===== src/rtl/fetch_unit.sv =====
// fetch_unit: NBBPU instruction fetch over a request/ready memory handshake.
// Define FETCH_PREFETCH_EN to add a one-entry next-word prefetch buffer.
module fetch_unit #(
  parameter int WAIT_LIMIT = 15
) (
  input  logic        clock,
  input  logic        reset,
  input  logic [15:0] PC,
  input  logic        flush,
  output logic        mem_request,
  output logic [15:0] mem_address,
  input  logic        mem_ready,
  input  logic [15:0] mem_rdata,
  output logic [15:0] instruction,
  output logic        instruction_valid,
  output logic        fetch_fault
);
  localparam int CW = (WAIT_LIMIT < 2) ? 1 : $clog2(WAIT_LIMIT + 1);
  typedef enum logic [1:0] {IDLE, REQUEST, HOLD, FAULT} state_t;
  state_t state_q, state_d;
  logic req_q, req_d, disc_q, disc_d, fault_q, fault_d, issue, tick;
  logic [15:0] addr_q, addr_d, instr_q, instr_d, fpc_q, fpc_d;
  logic [CW-1:0] cnt_q, cnt_d;
`ifdef FETCH_PREFETCH_EN
  logic buf_v_q, buf_v_d;
  logic [15:0] buf_q, buf_d, buf_a_q, buf_a_d;
`endif
  always_ff @(posedge clock) begin
    if (reset) begin
      state_q <= IDLE;
      req_q   <= 1'b0;
      disc_q  <= 1'b0;
      fault_q <= 1'b0;
      addr_q  <= '0;
      instr_q <= '0;
      fpc_q   <= '0;
      cnt_q   <= '0;
`ifdef FETCH_PREFETCH_EN
      buf_v_q <= 1'b0;
      buf_q   <= '0;
      buf_a_q <= '0;
`endif
    end else begin
      state_q <= state_d;
      req_q   <= req_d;
      disc_q  <= disc_d;
      fault_q <= fault_d;
      addr_q  <= addr_d;
      instr_q <= instr_d;
      fpc_q   <= fpc_d;
      cnt_q   <= cnt_d;
`ifdef FETCH_PREFETCH_EN
      buf_v_q <= buf_v_d;
      buf_q   <= buf_d;
      buf_a_q <= buf_a_d;
`endif
    end
  end
  always_comb begin
    state_d = state_q;
    req_d   = req_q;
    disc_d  = disc_q;
    fault_d = fault_q;
    addr_d  = addr_q;
    instr_d = instr_q;
    fpc_d   = fpc_q;
    cnt_d   = cnt_q;
    issue   = 1'b0;
    tick    = 1'b0;
`ifdef FETCH_PREFETCH_EN
    buf_v_d = buf_v_q;
    buf_d   = buf_q;
    buf_a_d = buf_a_q;
`endif
    case (state_q)
      IDLE: issue = 1'b1;
      REQUEST:
        if (mem_ready) begin
          if (disc_q || flush) begin
            disc_d = 1'b0;
            issue  = 1'b1;
          end else begin
            instr_d = mem_rdata;
            fpc_d   = addr_q;
            req_d   = 1'b0;
            state_d = HOLD;
`ifdef FETCH_PREFETCH_EN
            addr_d  = addr_q + 16'd2;
            req_d   = 1'b1;
            cnt_d   = '0;
            buf_v_d = 1'b0;
`endif
          end
        end else begin
          tick = 1'b1;
          if (flush) disc_d = 1'b1;
        end
      HOLD:
`ifdef FETCH_PREFETCH_EN
        if (req_q) begin
          // a prefetch in flight cannot be withdrawn; abandon it through the discard path
          if (flush || (PC != fpc_q && PC != addr_q)) begin
            if (mem_ready) issue = 1'b1;
            else begin
              disc_d  = 1'b1;
              state_d = REQUEST;
              tick    = 1'b1;
            end
          end else if (mem_ready) begin
            buf_d   = mem_rdata;
            buf_a_d = addr_q;
            buf_v_d = 1'b1;
            req_d   = 1'b0;
          end else tick = 1'b1;
        end else if (flush || PC != fpc_q) begin
          buf_v_d = 1'b0;
          if (!flush && buf_v_q && PC == buf_a_q) begin
            instr_d = buf_q;
            fpc_d   = buf_a_q;
            addr_d  = buf_a_q + 16'd2;
            req_d   = 1'b1;
            cnt_d   = '0;
          end else issue = 1'b1;
        end
`else
        if (PC != fpc_q || flush) issue = 1'b1;
`endif
      default: ;
    endcase
    if (tick) begin
      cnt_d = cnt_q + 1'b1;
      if (WAIT_LIMIT != 0 && cnt_d == CW'(WAIT_LIMIT)) begin
        fault_d = 1'b1;
        req_d   = 1'b0;
        state_d = FAULT;
      end
    end
    if (issue) begin
      if (PC[0]) begin
        fault_d = 1'b1;
        req_d   = 1'b0;
        state_d = FAULT;
      end else begin
        addr_d  = PC;
        req_d   = 1'b1;
        cnt_d   = '0;
        state_d = REQUEST;
      end
    end
  end
  always_comb begin
    mem_request       = req_q;
    mem_address       = addr_q;
    instruction       = instr_q;
    fetch_fault       = fault_q;
    instruction_valid = (state_q == HOLD) && (PC == fpc_q) && !flush;
  end
endmodule

===== config.mk =====
export PLATFORM = asap7
export DESIGN_NAME = fetch_unit
export DESIGN_NICKNAME = d
export VERILOG_FILES = /design/src/rtl/fetch_unit.sv
export SDC_FILE = /design/constraint.sdc
export NUM_CORES = 1
export LEC_CHECK = 0
export ABC_AREA = 1
export ABC_CLOCK_PERIOD_IN_PS = 690
export BUFFER_PORTS_ARGS = -buffer_cell BUFx2_ASAP7_75t_R
export CAP_MARGIN = 20
export CORE_MARGIN = 1
export CORE_UTILIZATION = 60
export CORNER = TC
export CTS_CLUSTER_DIAMETER = 30
export CTS_CLUSTER_SIZE = 12
export DETAILED_ROUTE_END_ITERATION = 8
export GPL_TIMING_DRIVEN = 0
export PLACE_DENSITY = 0.87
export SYNTH_ARGS = -nofsm -noshare
export SYNTH_HDL_FRONTEND = slang
export SYNTH_SLANG_ARGS = --single-unit

===== constraint.sdc =====
# times in ps, capacitances in fF
create_clock -name clock -period 690 [get_ports clock]
set_input_delay 34.5 -clock clock [delete_from_list [all_inputs] [get_ports clock]]
set_output_delay 34.5 -clock clock [all_outputs]
set_load 2 [all_outputs]

* Word level (Yosys, flattened, before mapping)
Index checks and enable logic that the tools add are counted.
** Cells by class
- Reduce and logical (&&, ||, !) cells :: 10
- Multiplexer cells :: 30
- Add/sub/neg operators :: 1
- Equality and inequality tests :: 6
- Bitwise operators :: 2
** Operators with widths (number)
- 2-to-1 mux 1 bit :: 19
- == test 16 bit :: 1
- inequality test 16 bit :: 1
- 2-to-1 mux 2 bit :: 7
- 2-to-1 mux 4 bit :: 3
- AND reduction 3 bit :: 2
- adder 4 x 1 -> 4 bit, second input constant :: 1
- == test 4 bit, second input constant :: 1
- one-hot mux 1 bit (3 select lines) :: 1
- == test 2 x 1 -> 1 bit, second input constant :: 1
- == test 2 bit, second input constant :: 1
- logical AND 1 bit :: 2
- logical NOT 2 bit :: 1
- logical OR 1 bit :: 2
- inequality test 2 x 1 -> 1 bit, second input constant :: 1
- NOT 1 bit :: 2
- AND reduction 2 bit :: 1
- nonzero test 2 bit :: 1
- logical NOT 1 bit :: 1
** Storage, ports and cells
- Bits of input ports :: 36
- Register bits after elaboration :: 55
- Logic and storage cells :: 57

* Depth between registers and ports, before layout
Gate-level depths: netlist of the first run.
- Depth after elaboration :: 7
- Gate-level depth with buffers :: 11

* Worst setup path before layout of the first run
OpenSTA, ideal clock, no wires.
- Kind :: register -> register
- Start :: reg fpc_q[4]
- End :: reg addr_q[10] (netlist: mem_address[10])
- Data required time :: 668.5 ps
- Arrival :: 233.7 ps
- Setup slack :: 434.8 ps
- Library setup time :: 21.5 ps
- Cell stages (with the launch flop) :: 9
- Path buffers :: 1
- Cell sequence :: DFFHQNx1 > XOR2x2 > NAND2x1 > NOR2x1 > NAND2x1 > OAI21x1 > BUFx6f > OAI21x1 > AOI21x1
** On the way
- Cells in the longest elaborated chain, start to end :: 5
** Ends and longest elaborated chain
- start: declaration :: RTL line 22 : logic [15:0] addr_q, addr_d, instr_q, instr_d, fpc_q, fpc_d;
- start signal: assignment :: RTL line 50 : fpc_q <= fpc_d;
- inequality test 16 bit :: RTL line 126 : if (PC != fpc_q || flush) issue = 1'b1;
- logical OR 1 bit :: RTL line 126
- 2-to-1 mux 1 bit :: RTL line 126
- one-hot mux 1 bit (3 select lines) :: RTL line 75 : case (state_q)
- AND reduction 2 bit (no line)
- end signal: assignment :: RTL line 48 : addr_q <= addr_d;
- end: declaration :: RTL line 22
Every way passes these cells.
A chain may end at the register's enable or synchronous reset.

* Worst setup path in the final report of the first run
- Start :: reg fpc_q[13]
- End :: out instruction_valid
** On the way
- Cells in the longest elaborated chain, start to end :: 3
** Ends and longest elaborated chain
- == test 16 bit :: RTL line 156 : instruction_valid = (state_q == HOLD) && (PC == fpc_q) && !flush;
- logical AND 1 bit (2 in a row) :: RTL line 156
- end: declaration :: RTL line 15 : output logic instruction_valid,
Every way passes these cells.

==> results of run 1 <==
[area by class of cell]
| class | instances | share of cell area [%] |
|---|---|---|
| Clock inverter | 1 | 0.135 |
| Timing Repair Buffer | 99 | 13.3 |
| Multi-Input combinational cell | 207 | 43.7 |
| Buffer | 19 | 4.77 |
| Inverter | 47 | 3.80 |
| Tie cell | 1 | 0.0808 |
| Clock buffer | 7 | 1.27 |
| Sequential cell | 55 | 29.6 |
| Tap cell | 62 | 3.34 |
[stage by stage]
stage / power (uW) / cells
after floorplan: 147 / 329
after global placement: 158 / 458
after detailed placement: 159 / 458
after CTS: 205 / 496
after global routing: 210 / 498
final: 205 / 498
[worst paths after layout]
check,to,slack (ps),cells past startpoint
setup / recovery,instruction_valid,370,5
hold / removal,mem_address[8],0.8,3
setup reg to reg,mem_address[9],403,8
hold reg to reg,fpc_q[6],54,1
[registers in the layout, summed over array words and instances (netlist names)]
signal and flops:
disc_q 1, cnt_q 4, mem_address 15, fpc_q 15, state_q 2, fetch_fault 1
instruction 16, mem_request 1
[cells by family (layout without fill, tap and decap cells)]
| family | after synthesis | after routing | share of synthesized area, % |
|---|---|---|---|
| AOI/OAI and AO/OA | 100 | 100 | 24.1 |
| xor gates and xnor gates | 31 | 31 | 11.2 |
| buffers and inverters | 66 | 173 | 10.5 |
| DFF | 55 | 55 | 36.1 |
| other | 1 | 1 | 0.0986 |
| and+or+nand+nor | 76 | 76 | 18.0 |
[where the power goes]
part           switching (uW)  internal (uW)
sequential               3.25            100
clock                    30.3           16.8
combinational            27.2           27.0
[layer usage]
metal / routed length, um / vias to the layer above / track usage, %
M1: - / 1270 / -
M2: 309 / 1666 / 19.9
M3: 426 / 152 / 20.7
M4: 80 / 37 / 3.16
M5: 28 / 0 / 2.72
M6: 0 / 0 / 0
M7: 0 / - / 0
[layout by cell type (no fill, tap or decap), types with 2 or more instances in the layout]
cell type    n
BUFx2      115
DFFHQNx1    55
INVx1       47
OA21x2      34
AOI21x1     33
NAND2x1     19
XOR2x2      18
NOR2x1      18
OAI21x1     16
AO21x1      16
NAND3x1     15
XNOR2x2     13
AND3x1      10
AND2x2       4
AND4x1       3
BUFx6f       3
OR3x1        3
AND4x2       2
BUFx12f      2
BUFx16f      2
[what timing repair did]
action / CTS / global route
setup endpoints to repair: 0 / 0
endpoints found under the hold margin: 30 / 2
hold buffers: 30 / 2
[worst max-delay path, stage by stage, from the launching register on]
cell and delay (ps):
DFFHQNx1 74, XOR2x2 44, AND4x2 35, AND2x2 20
AND4x1 29, BUFx2 23
==> results.md, run 1 <==
* Status: completed
* WHS at 0.784 ps
* CP endpoint kind: output port
* Vias per cell at 6.28
* Final Core Density at ~76%
* Period minus WS final at 320 ps
* Max Cap Violations at 0
* Register area at 16.0 sq um
* Final Skew at 7.78 ps
* Die Span Y at 10.6 um
* Top FF cell, synth: DFFHQNx1
* Fill count at 378
* Top cells by count, synth: DFFHQNx1 (55), INVx1 (47), OA21x2 (34)
* Share of layout cells above drive strength 1 at 45.6%
* Multi-input gate area at between 20 and 25 sq um
* Cell Pwr Density at 3780 nW/um^2
* WL/cell at 1.70 um
* Data required, critical path at between 600 and 700 ps
* Crit path from: fpc_q[13]
* Hold Violations, Final at 0
* Tightest Pin Transition at 104 ps
* Nets at 471
* Hold_sp: PC[8]
* Top cells by area, synth: DFFHQNx1 (36%), AOI21x1 (8.7%), OA21x2 (7.8%)
* Async SR Flop Fraction at 0%
* Clock buffer depth at 2
* Maximum vdd drop at 0.000997 V
* Final design area excluding fillers at 54.2 sq um
* Core box area at 71.4 sq um
* Synthesized flop and latch total at 55
* Leading area contributor after synthesis: DFFHQNx1
* Pin count of the biggest net entering global routing at 17
* Critical path fanouts, max at 3
* Final ANT Viol Nets at 0
* Fin Setup TNS at 0 ps
* Synth Area per Inst at about 0.13 sq um
* Count of final setup violators at 0
* Count leader, synth: DFFHQNx1
* Htree depth at 2
* Crit path kind: register to output port
* R2R Path Start: fpc_q[8]
* Grt ovf at 0
* Area Growth Syn to Fin at 22.1%
* Arr. time, crit path at 286 ps
* Worst Hold Class: primary input to register
* Post-Syn Nets at around 370
* GRT Total Usage at 9.60%
* DIE WIDTH at 10.6 um
* Clock Latency Late Sink at ~61 ps
* DRC viols at 0
* Yosys top cell area share at 36.1%
* Routed via count at 3,125
* Starting Density at 62.1%
* Slew Limit Headroom at 67.4%
* Final HPWL DP at 628 um
* Setup ws final at around 370 ps
* Vias in the first global route at approximately 3,100
* Starting DRT DRC Count at 40
* Clock Tree Root: BUFx2
* Unrepaired setup endpoints after global routing: no
* IO Count at 71
* Fmax at 3120 MHz
* GP Congestion at 0.549
* IO buf count at 67
* Ys Warns at 1
* Mapped Area at approximately 44 sq um
* Fin crit share at roughly 46%
* CTS tree: done
* Rows at 31
* Leak pwr at 0.0468 uW
* CTS buffer count at 5
* First-pass GRT wire length at 1380 um
* Dpl ws at between 400 and 500 ps
* Worst-path clk slew at 49 ps
* Drt total wl at roughly 850 um
* Sequential area share after synthesis at 36.1%
* Number of diodes at 0
* Number of iterations in the first detailed-routing pass at 3
* CP startpoint kind: register
* Die area at approximately 110 sq um
* CTS Sinks at 55
* Post-cts sizing count at 0
* Gate Count Post-Synth at 329
* Final Slew Violations at 0
* Yosys cell types at 25
* Post-CTS Setup Bufs at 0
* Placed inst area at 51.1 sq um
No activity file was read; power rests on OpenSTA's default activity.
==> run 2: changes to the inputs <==
--- a/config.mk
+++ b/config.mk
@@ -6,17 +6,17 @@
 export NUM_CORES = 1
 export LEC_CHECK = 0
 export ABC_AREA = 1
-export ABC_CLOCK_PERIOD_IN_PS = 690
+export ABC_CLOCK_PERIOD_IN_PS = 300
 export BUFFER_PORTS_ARGS = -buffer_cell BUFx2_ASAP7_75t_R
 export CAP_MARGIN = 20
 export CORE_MARGIN = 1
-export CORE_UTILIZATION = 60
+export CORE_UTILIZATION = 56
 export CORNER = TC
 export CTS_CLUSTER_DIAMETER = 30
 export CTS_CLUSTER_SIZE = 12
 export DETAILED_ROUTE_END_ITERATION = 8
 export GPL_TIMING_DRIVEN = 0
-export PLACE_DENSITY = 0.87
+export PLACE_DENSITY = 0.82
 export SYNTH_ARGS = -nofsm -noshare
 export SYNTH_HDL_FRONTEND = slang
 export SYNTH_SLANG_ARGS = --single-unit
==> constraint.sdc (replaced) <==
# times in ps, capacitances in fF
create_clock -name clock -period 300 [get_ports clock]
set_input_delay 15 -clock clock [delete_from_list [all_inputs] [get_ports clock]]
set_output_delay 15 -clock clock [all_outputs]
set_load 2 [all_outputs]
==> results.md, run 2 (synthesis gave the netlist of run 1 again) <==
* Status: completed
* Die Span Y at 10.9 um (+2.8%)
* Clock Tree Root: BUFx2
* Hold_sp: reset
* Fill count at 345 (-8.7%)
* Fin crit share at 97.5%
* Setup ws final at 7.42 ps (-362 ps)
* Unrepaired setup endpoints after global routing: yes
* GRT Total Usage at 9.52% (-0.072 points)
* Crit path kind: register to output port
* Final Skew at 6.06 ps (-1.72 ps)
* Vias per cell at 6.12 (-2.5%)
* M4 Track Usage GR at 2.47% (-0.68 points)
* Htree depth at 2 (unchanged)
* Die area at 119 sq um (+5.8%)
* Vias in the first global route at 3,278 (+4.9%)
* Slew Limit Headroom at 68.1% (+0.75 points)
* CP endpoint kind: output port
* Area Growth Syn to Fin at 34.0%
* Final HPWL DP at 609 um (-2.9%)
* Number of iterations in the first detailed-routing pass at 4 (+1)
* Hold path depth at 4 (+1)
* Most common cell after layout, fill and taps aside: BUFx2
* DRC viols at 0 (unchanged)
* Number of diodes at 0 (unchanged)
* Arr. time, crit path at 278 ps (-8 ps)
* Period minus WS final at roughly 290 ps
* Nets at 536 (+14%)
* Maximum vdd drop at 0.00337 V (+240%)
* Fmax at 3420 MHz
* WL/cell at 1.68 um (-1.2%)
* Leak pwr at 0.0532 uW (+14%)
* Max reg flops at 16 (unchanged)
* Data required, critical path at 285 ps (-370 ps)
* Rows at 32 (+3.2%)
* Worst Hold Class: primary input to register
* Starting DRT DRC Count at 25 (-38%)
* Critical path fanouts, max at 3 (unchanged)
* Tightest Pin Transition at 102 ps (-2.39 ps)
* M2 GRT Util at 20.1% (+0.17 points)
* Dpl ws at 22.0 ps (-391 ps)
* First-pass GRT wire length at 1490 um (+8.2%)
* Grt ovf at 0 (unchanged)
* Cell Pwr Density at 8600 nW/um^2 (+130%)
* Global routing's busiest layer: M3
* Starting Density at 58.0% (-4.1 points)
* Final ANT Viol Nets at 0 (unchanged)
* Worst-path clk slew at 53 ps (+4 ps)
* GR Util M3 at 20.7% (-0.085 points)
* DIE WIDTH at 10.9 um (+2.8%)
* Path depth of the worst reg2reg path at 10 (+2)
* WHS at 1.32 ps (+0.534 ps)
* Reg2reg end: mem_address[13]
* Slack of the worst reg-to-reg path at 18 ps (-385 ps)
* CP startpoint kind: register
* Core box area at 76.5 sq um (+7.1%)
* CTS buffer count at 5 (unchanged)
* Clock Latency Late Sink at 60 ps (about the same)
* IO buf count at 67 (unchanged)
* Clock buffer depth at 2 (unchanged)
* Pin count of the biggest net entering global routing at 18 (+1)
* Commonest cells after routing, fill and taps aside: BUFx2 (168), DFFHQNx1 (55), INVx1 (47), OA21x2 (34), AOI21x1 (33)
* Drt total wl at 947 um (+12%)
* CTS tree: done
* CTS Sinks at 55 (unchanged)
* Routed via count at 3,456 (+11%)
* GP Congestion at 0.533 (-2.9%)
* Max Cap Violations at 0 (unchanged)
* Count of final setup violators at 0 (unchanged)
* Hold Violations, Final at 0 (unchanged)
* Final Slew Violations at 0 (unchanged)
* R2R Path Start: fpc_q[1]
* Worst hold endpoint: mem_address[7]
* Share of layout cells above drive strength 1 at 52.7% (+7.1 points)
* IO Count at 71 (unchanged)
==> run 2: cell count changes in the layout (fill, tap and decap cells not counted), sizes merged <==
cell and delta:
BUF +65
==> run 2: area by class of cell <==
cell class              instances  area (sq um)  area share [%]
multi-input cells             207          23.6            39.8
flip-flops and latches         55          16.0            27.0
repair buffers                164          12.2            20.5
plain buffers                  19          2.58            4.34
inverters                      47          2.06            3.46
well taps                      64          1.87            3.14
clock buffers                   7         0.919            1.55
clock inverters                 1         0.102           0.172
tie cells                       1        0.0437          0.0736
==> run 2: per-stage QoR <==
stage / instances / area (sq um) / setup TNS (ps) / total power [uW] / utilization (%)
after floorplan: 329 / 44.4 / 0 / 338 / -
after global placement: 460 / 51.1 / 0 / 364 / 66.8
after detailed placement: 460 / 51.1 / 0 / 365 / 66.8
after CTS: 543 / 57.6 / 0 / 504 / 75.3
after global routing: 565 / 59.4 / -2.82 / 524 / 77.7
final: 565 / 59.4 / 0 / 511 / 77.7
==> run 2: worst max-delay path by stage <==
stage / startpoint / to / cells past startpoint / slack (ps)
floorplan: fpc_q[4] / mem_address[10] / 8 / 45
global placement: fpc_q[4] / mem_address[14] / 8 / 24
detailed placement: fpc_q[1] / mem_address[8] / 8 / 22
CTS: fpc_q[12] / instruction_valid / 5 / 0.4
global route: fpc_q[1] / instruction_valid / 5 / -3
finish: fpc_q[1] / instruction_valid / 5 / 7
==> run 2: layer usage <==
layer | share of wire (%) | wire (um)
M6 | 0 | 0
M3 | 53 | 498
M2 | 38 | 357
M4 | 6.9 | 65
M5 | 2.6 | 25
M7 | 0 | 0
==> run 2: critical path: stages (launching register included) <==
cell and delay (ps):
DFFHQNx1 71, XOR2x2 42, AND4x2 35, AND2x2 20
AND4x1 28, BUFx3 21
==> run 2: power by group <==
part	switching [uW]	internal, uW	leakage [uW]
combinational	67.6	74.2	0.0396
clock	73.4	58.5	0.00132
sequential	6.89	230	0.0122
==> run 2: what timing repair did <==
| action | CTS | global route |
|---|---|---|
| hold endpoints to repair | 38 | 14 |
| setup endpoints to repair | 1 | 7 |
| resized for setup | 0 | 1 |
| setup buffers | 3 | 8 |
| pin swaps | 0 | 3 |
| hold buffers | 72 | 14 |
==> run 3: changes to the inputs <==
==> config.mk (replaced) <==
export PLATFORM = asap7
export DESIGN_NAME = fetch_unit
export DESIGN_NICKNAME = d
export VERILOG_FILES = /design/src/rtl/fetch_unit.sv
export SDC_FILE = /design/constraint.sdc
export NUM_CORES = 1
export LEC_CHECK = 0
export ABC_CLOCK_PERIOD_IN_PS = 300
export BUFFER_PORTS_ARGS = -buffer_cell BUFx2_ASAP7_75t_R
export CAP_MARGIN = 20
export CORE_MARGIN = 1
export CORE_UTILIZATION = 54
export CORNER = TC
export CTS_CLUSTER_DIAMETER = 30
export CTS_CLUSTER_SIZE = 12
export DETAILED_ROUTE_END_ITERATION = 8
export GPL_TIMING_DRIVEN = 0
export PLACE_DENSITY = 0.81
export REMOVE_ABC_BUFFERS = 1
export SLEW_MARGIN = 30
export SYNTH_ARGS = -nofsm -noshare
export SYNTH_HDL_FRONTEND = slang
export SYNTH_SLANG_ARGS = --single-unit
==> results.md, run 3 <==
* Unrepaired setup endpoints after global routing: yes
* Failing checks: negative setup slack
* Max Cap Violations at 0 (unchanged)
* IO Count at 71 (unchanged)
* Die area at 108 sq um (-9.5%)
* Crit path kind: register to output port
* Max Used Layer: M5
* GRT Total Usage at 9.16% (-0.37 points)
* M3 wire length at 405 um (-19%)
* CP startpoint kind: register
* CP endpoint kind: output port
* Vias in the first global route at 2,819 (-14%)
* Worst Hold Class: primary input to register
* IO buf count at 69 (+3.0%)
* Status: finished, violations left
* Top cells by count, synth: DFFHQNx1 (55), INVx1 (41), OA211x2 (32)
* Number of iterations in the first detailed-routing pass at 2 (-2)
* Count of final setup violators at 1 (+1)
* First-pass GRT wire length at 1300 um (-13%)
* Fmax at 3170 MHz (-7.3%)
* CTS buffer count at 5 (unchanged)
* Fin Setup TNS at -15.6 ps (-15.6 ps)
* Count leader, synth: DFFHQNx1
* Starting Density at 56.2% (-1.8 points)
* Routed M2 length at 316 um (-11%)
* Setup ws final at -15.6 ps (-23.1 ps)
* Vias per cell at 6.47 (+5.8%)
* Clock Tree Root: BUFx2
* Slew Limit Headroom at 59.1% (-9.0 points)
* Tightest Pin Transition at 131 ps (+28.9 ps)
* Data required, critical path at 285 ps (about the same)
* Ys Warns at 1 (unchanged)
* DR WL M4 at 84 um (+29%)
* Share of layout cells above drive strength 1 at 57.9% (+5.2 points)
* GP Congestion at 0.521 (-2.3%)
* Pin count of the biggest net entering global routing at 21 (+3)
* Clock buffer depth at 2 (unchanged)
* Mapped Area at 37.8 sq um (-15%)
* DIE WIDTH at 10.4 um (-4.9%)
* CTS tree: done
* Async SR Flop Fraction at 0% (unchanged)
* Die Span Y at 10.4 um (-4.9%)
* Yosys top cell area share at 42.4% (+6.2 points)
* Arr. time, crit path at 301 ps (+23 ps)
* CTS Sinks at 55 (unchanged)
* DRC viols at 0 (unchanged)
* Gate Count Post-Synth at 267 (-19%)
* Yosys cell types at 32 (+28%)
* Final Slew Violations at 0 (unchanged)
* Routed via count at 3,004 (-13%)
* Fin crit share at 105% (+7.7 points)
* Hold Violations, Final at 0 (unchanged)
* Final ANT Viol Nets at 0 (unchanged)
* Number of diodes at 0 (unchanged)
* Synth Area per Inst at 0.142 sq um (+5.1%)
* Dpl ws at -14.4 ps (-36.4 ps)
* Leading area contributor after synthesis: DFFHQNx1
* Drt total wl at 830 um (-12%)
* WL/cell at 1.79 um (+6.7%)
* Commonest cells after routing, fill and taps aside: BUFx2 (128), DFFHQNx1 (54), INVx1 (41), OA211x2 (32), NAND2x1 (18)
* Grt ovf at 0 (unchanged)
* Area Growth Syn to Fin at 33.8%
* Core box area at 67.4 sq um (-12%)
* Overall power at 479 uW (-6.2%)
* Starting DRT DRC Count at 52 (+110%)
* Htree depth at 2 (unchanged)
* Rows at 30 (-6.3%)
* Max reg flops at 16 (unchanged)
* Most common cell after layout, fill and taps aside: BUFx2
* Synthesized flop and latch total at 55 (unchanged)
* Final Core Density at 75.2% (-2.5 points)
* Critical path fanouts, max at 2 (-1)
* Top FF cell, synth: DFFHQNx1
* Period minus WS final at 316 ps (+23.1 ps)
* Sequential area share after synthesis at 42.4% (+6.2 points)
* Worst-path clk slew at 55 ps (+2 ps)
* Leak pwr at 0.0454 uW (-15%)
* Final Skew at 7.98 ps (+1.92 ps)
* Final HPWL DP at 500 um (-18%)
* Maximum vdd drop at 0.00352 V (+4.6%)
* Nets at 439 (-18%)
* Cell Pwr Density at 9470 nW/um^2 (+10%)
* Top cells by area, synth: DFFHQNx1 (42%), OA211x2 (9.9%), AOI221x1 (8.1%)
* Clock Latency Late Sink at 62 ps (+2 ps)
run 3: changes by cell type after synthesis, sizes merged, moves of 8 or more:
| cell | delta |
|---|---|
| NAND3 | -15 |
| AOI221 | +15 |
| AND3 | -8 |
| OR2 | +17 |
| OA211 | +31 |
| AO21 | -13 |
| OA21 | -34 |
| AOI21 | -33 |
| XNOR2 | -11 |
| OAI21 | -15 |
run 3: repair_timing:
action	CTS	global route
resized for setup	3	1
gates cloned	1	0
setup buffers	8	9
endpoints found under the setup margin	6	27
endpoints found under the hold margin	30	4
pin swaps	4	7
hold buffers	51	4
run 3: final timing paths:
kind | depth (start not counted) | to | startpoint | slack (ps)
min | 3 | mem_address[15] | PC[0] | 5
max | 5 | instruction_valid | fpc_q[1] | -16
min reg2reg | 1 | mem_address[2] | mem_address[2] | 60
max reg2reg | 5 | cnt_q[2] | fpc_q[15] | 2
run 3: where the power goes:
group	total, uW	internal, uW	switching, uW
combinational	107	56.4	50.3
sequential	242	233	8.85
clock	131	54.9	76.0
run 3: layout make-up:
type | count | area [sq um]
Timing Repair Buffer | 148 | 11.6
Multi-Input combinational cell | 150 | 18.3
Inverter | 42 | 1.85
Fill cell | 283 | 16.7
Tie cell | 1 | 0.0437
Clock buffer | 6 | 0.802
Tap cell | 60 | 1.75
Clock inverter | 2 | 0.204
Sequential cell | 55 | 16.1
run 3: kinds of logic after synthesis:
logic type / count (synthesis) / share of synthesized area, %
other: 1 / 0.116
AO/OA/AOI/OAI: 56 / 20.9
buffers and inverters: 62 / 9.56
flip-flops: 55 / 42.4
AND/OR/NAND/NOR: 76 / 19.7
XOR/XNOR: 17 / 7.36
run 3: critical path: stages, from the launching register on:
cell,delay (ps)
DFFHQNx1,67
XOR2x2,41
AND4x1,30
AND5x1,39
AND4x1,37
BUFx3,24
run 3: through the flow:
| step | cell area, sq um | hold WS (ps) | instances |
|---|---|---|---|
| 3_5_place_dp | 43.9 | 50.7 | 383 |
| 3_3_place_gp | 42.9 | 50.1 | 376 |
| 2_1_floorplan | 36.1 | 10.3 | 247 |
| 6_report | 50.6 | 4.83 | 464 |
| 4_1_cts | 49.5 | 0.691 | 451 |
| 5_1_grt | 50.6 | 2.07 | 464 |
run 3: layer usage:
| layer | up-vias | global-route usage, % |
|---|---|---|
| M7 | - | 0 |
| M5 | 0 | 2.40 |
| M1 | 1169 | - |
| M4 | 29 | 3.05 |
| M6 | 0 | 0 |
| M2 | 1595 | 20.0 |
| M3 | 211 | 18.9 |
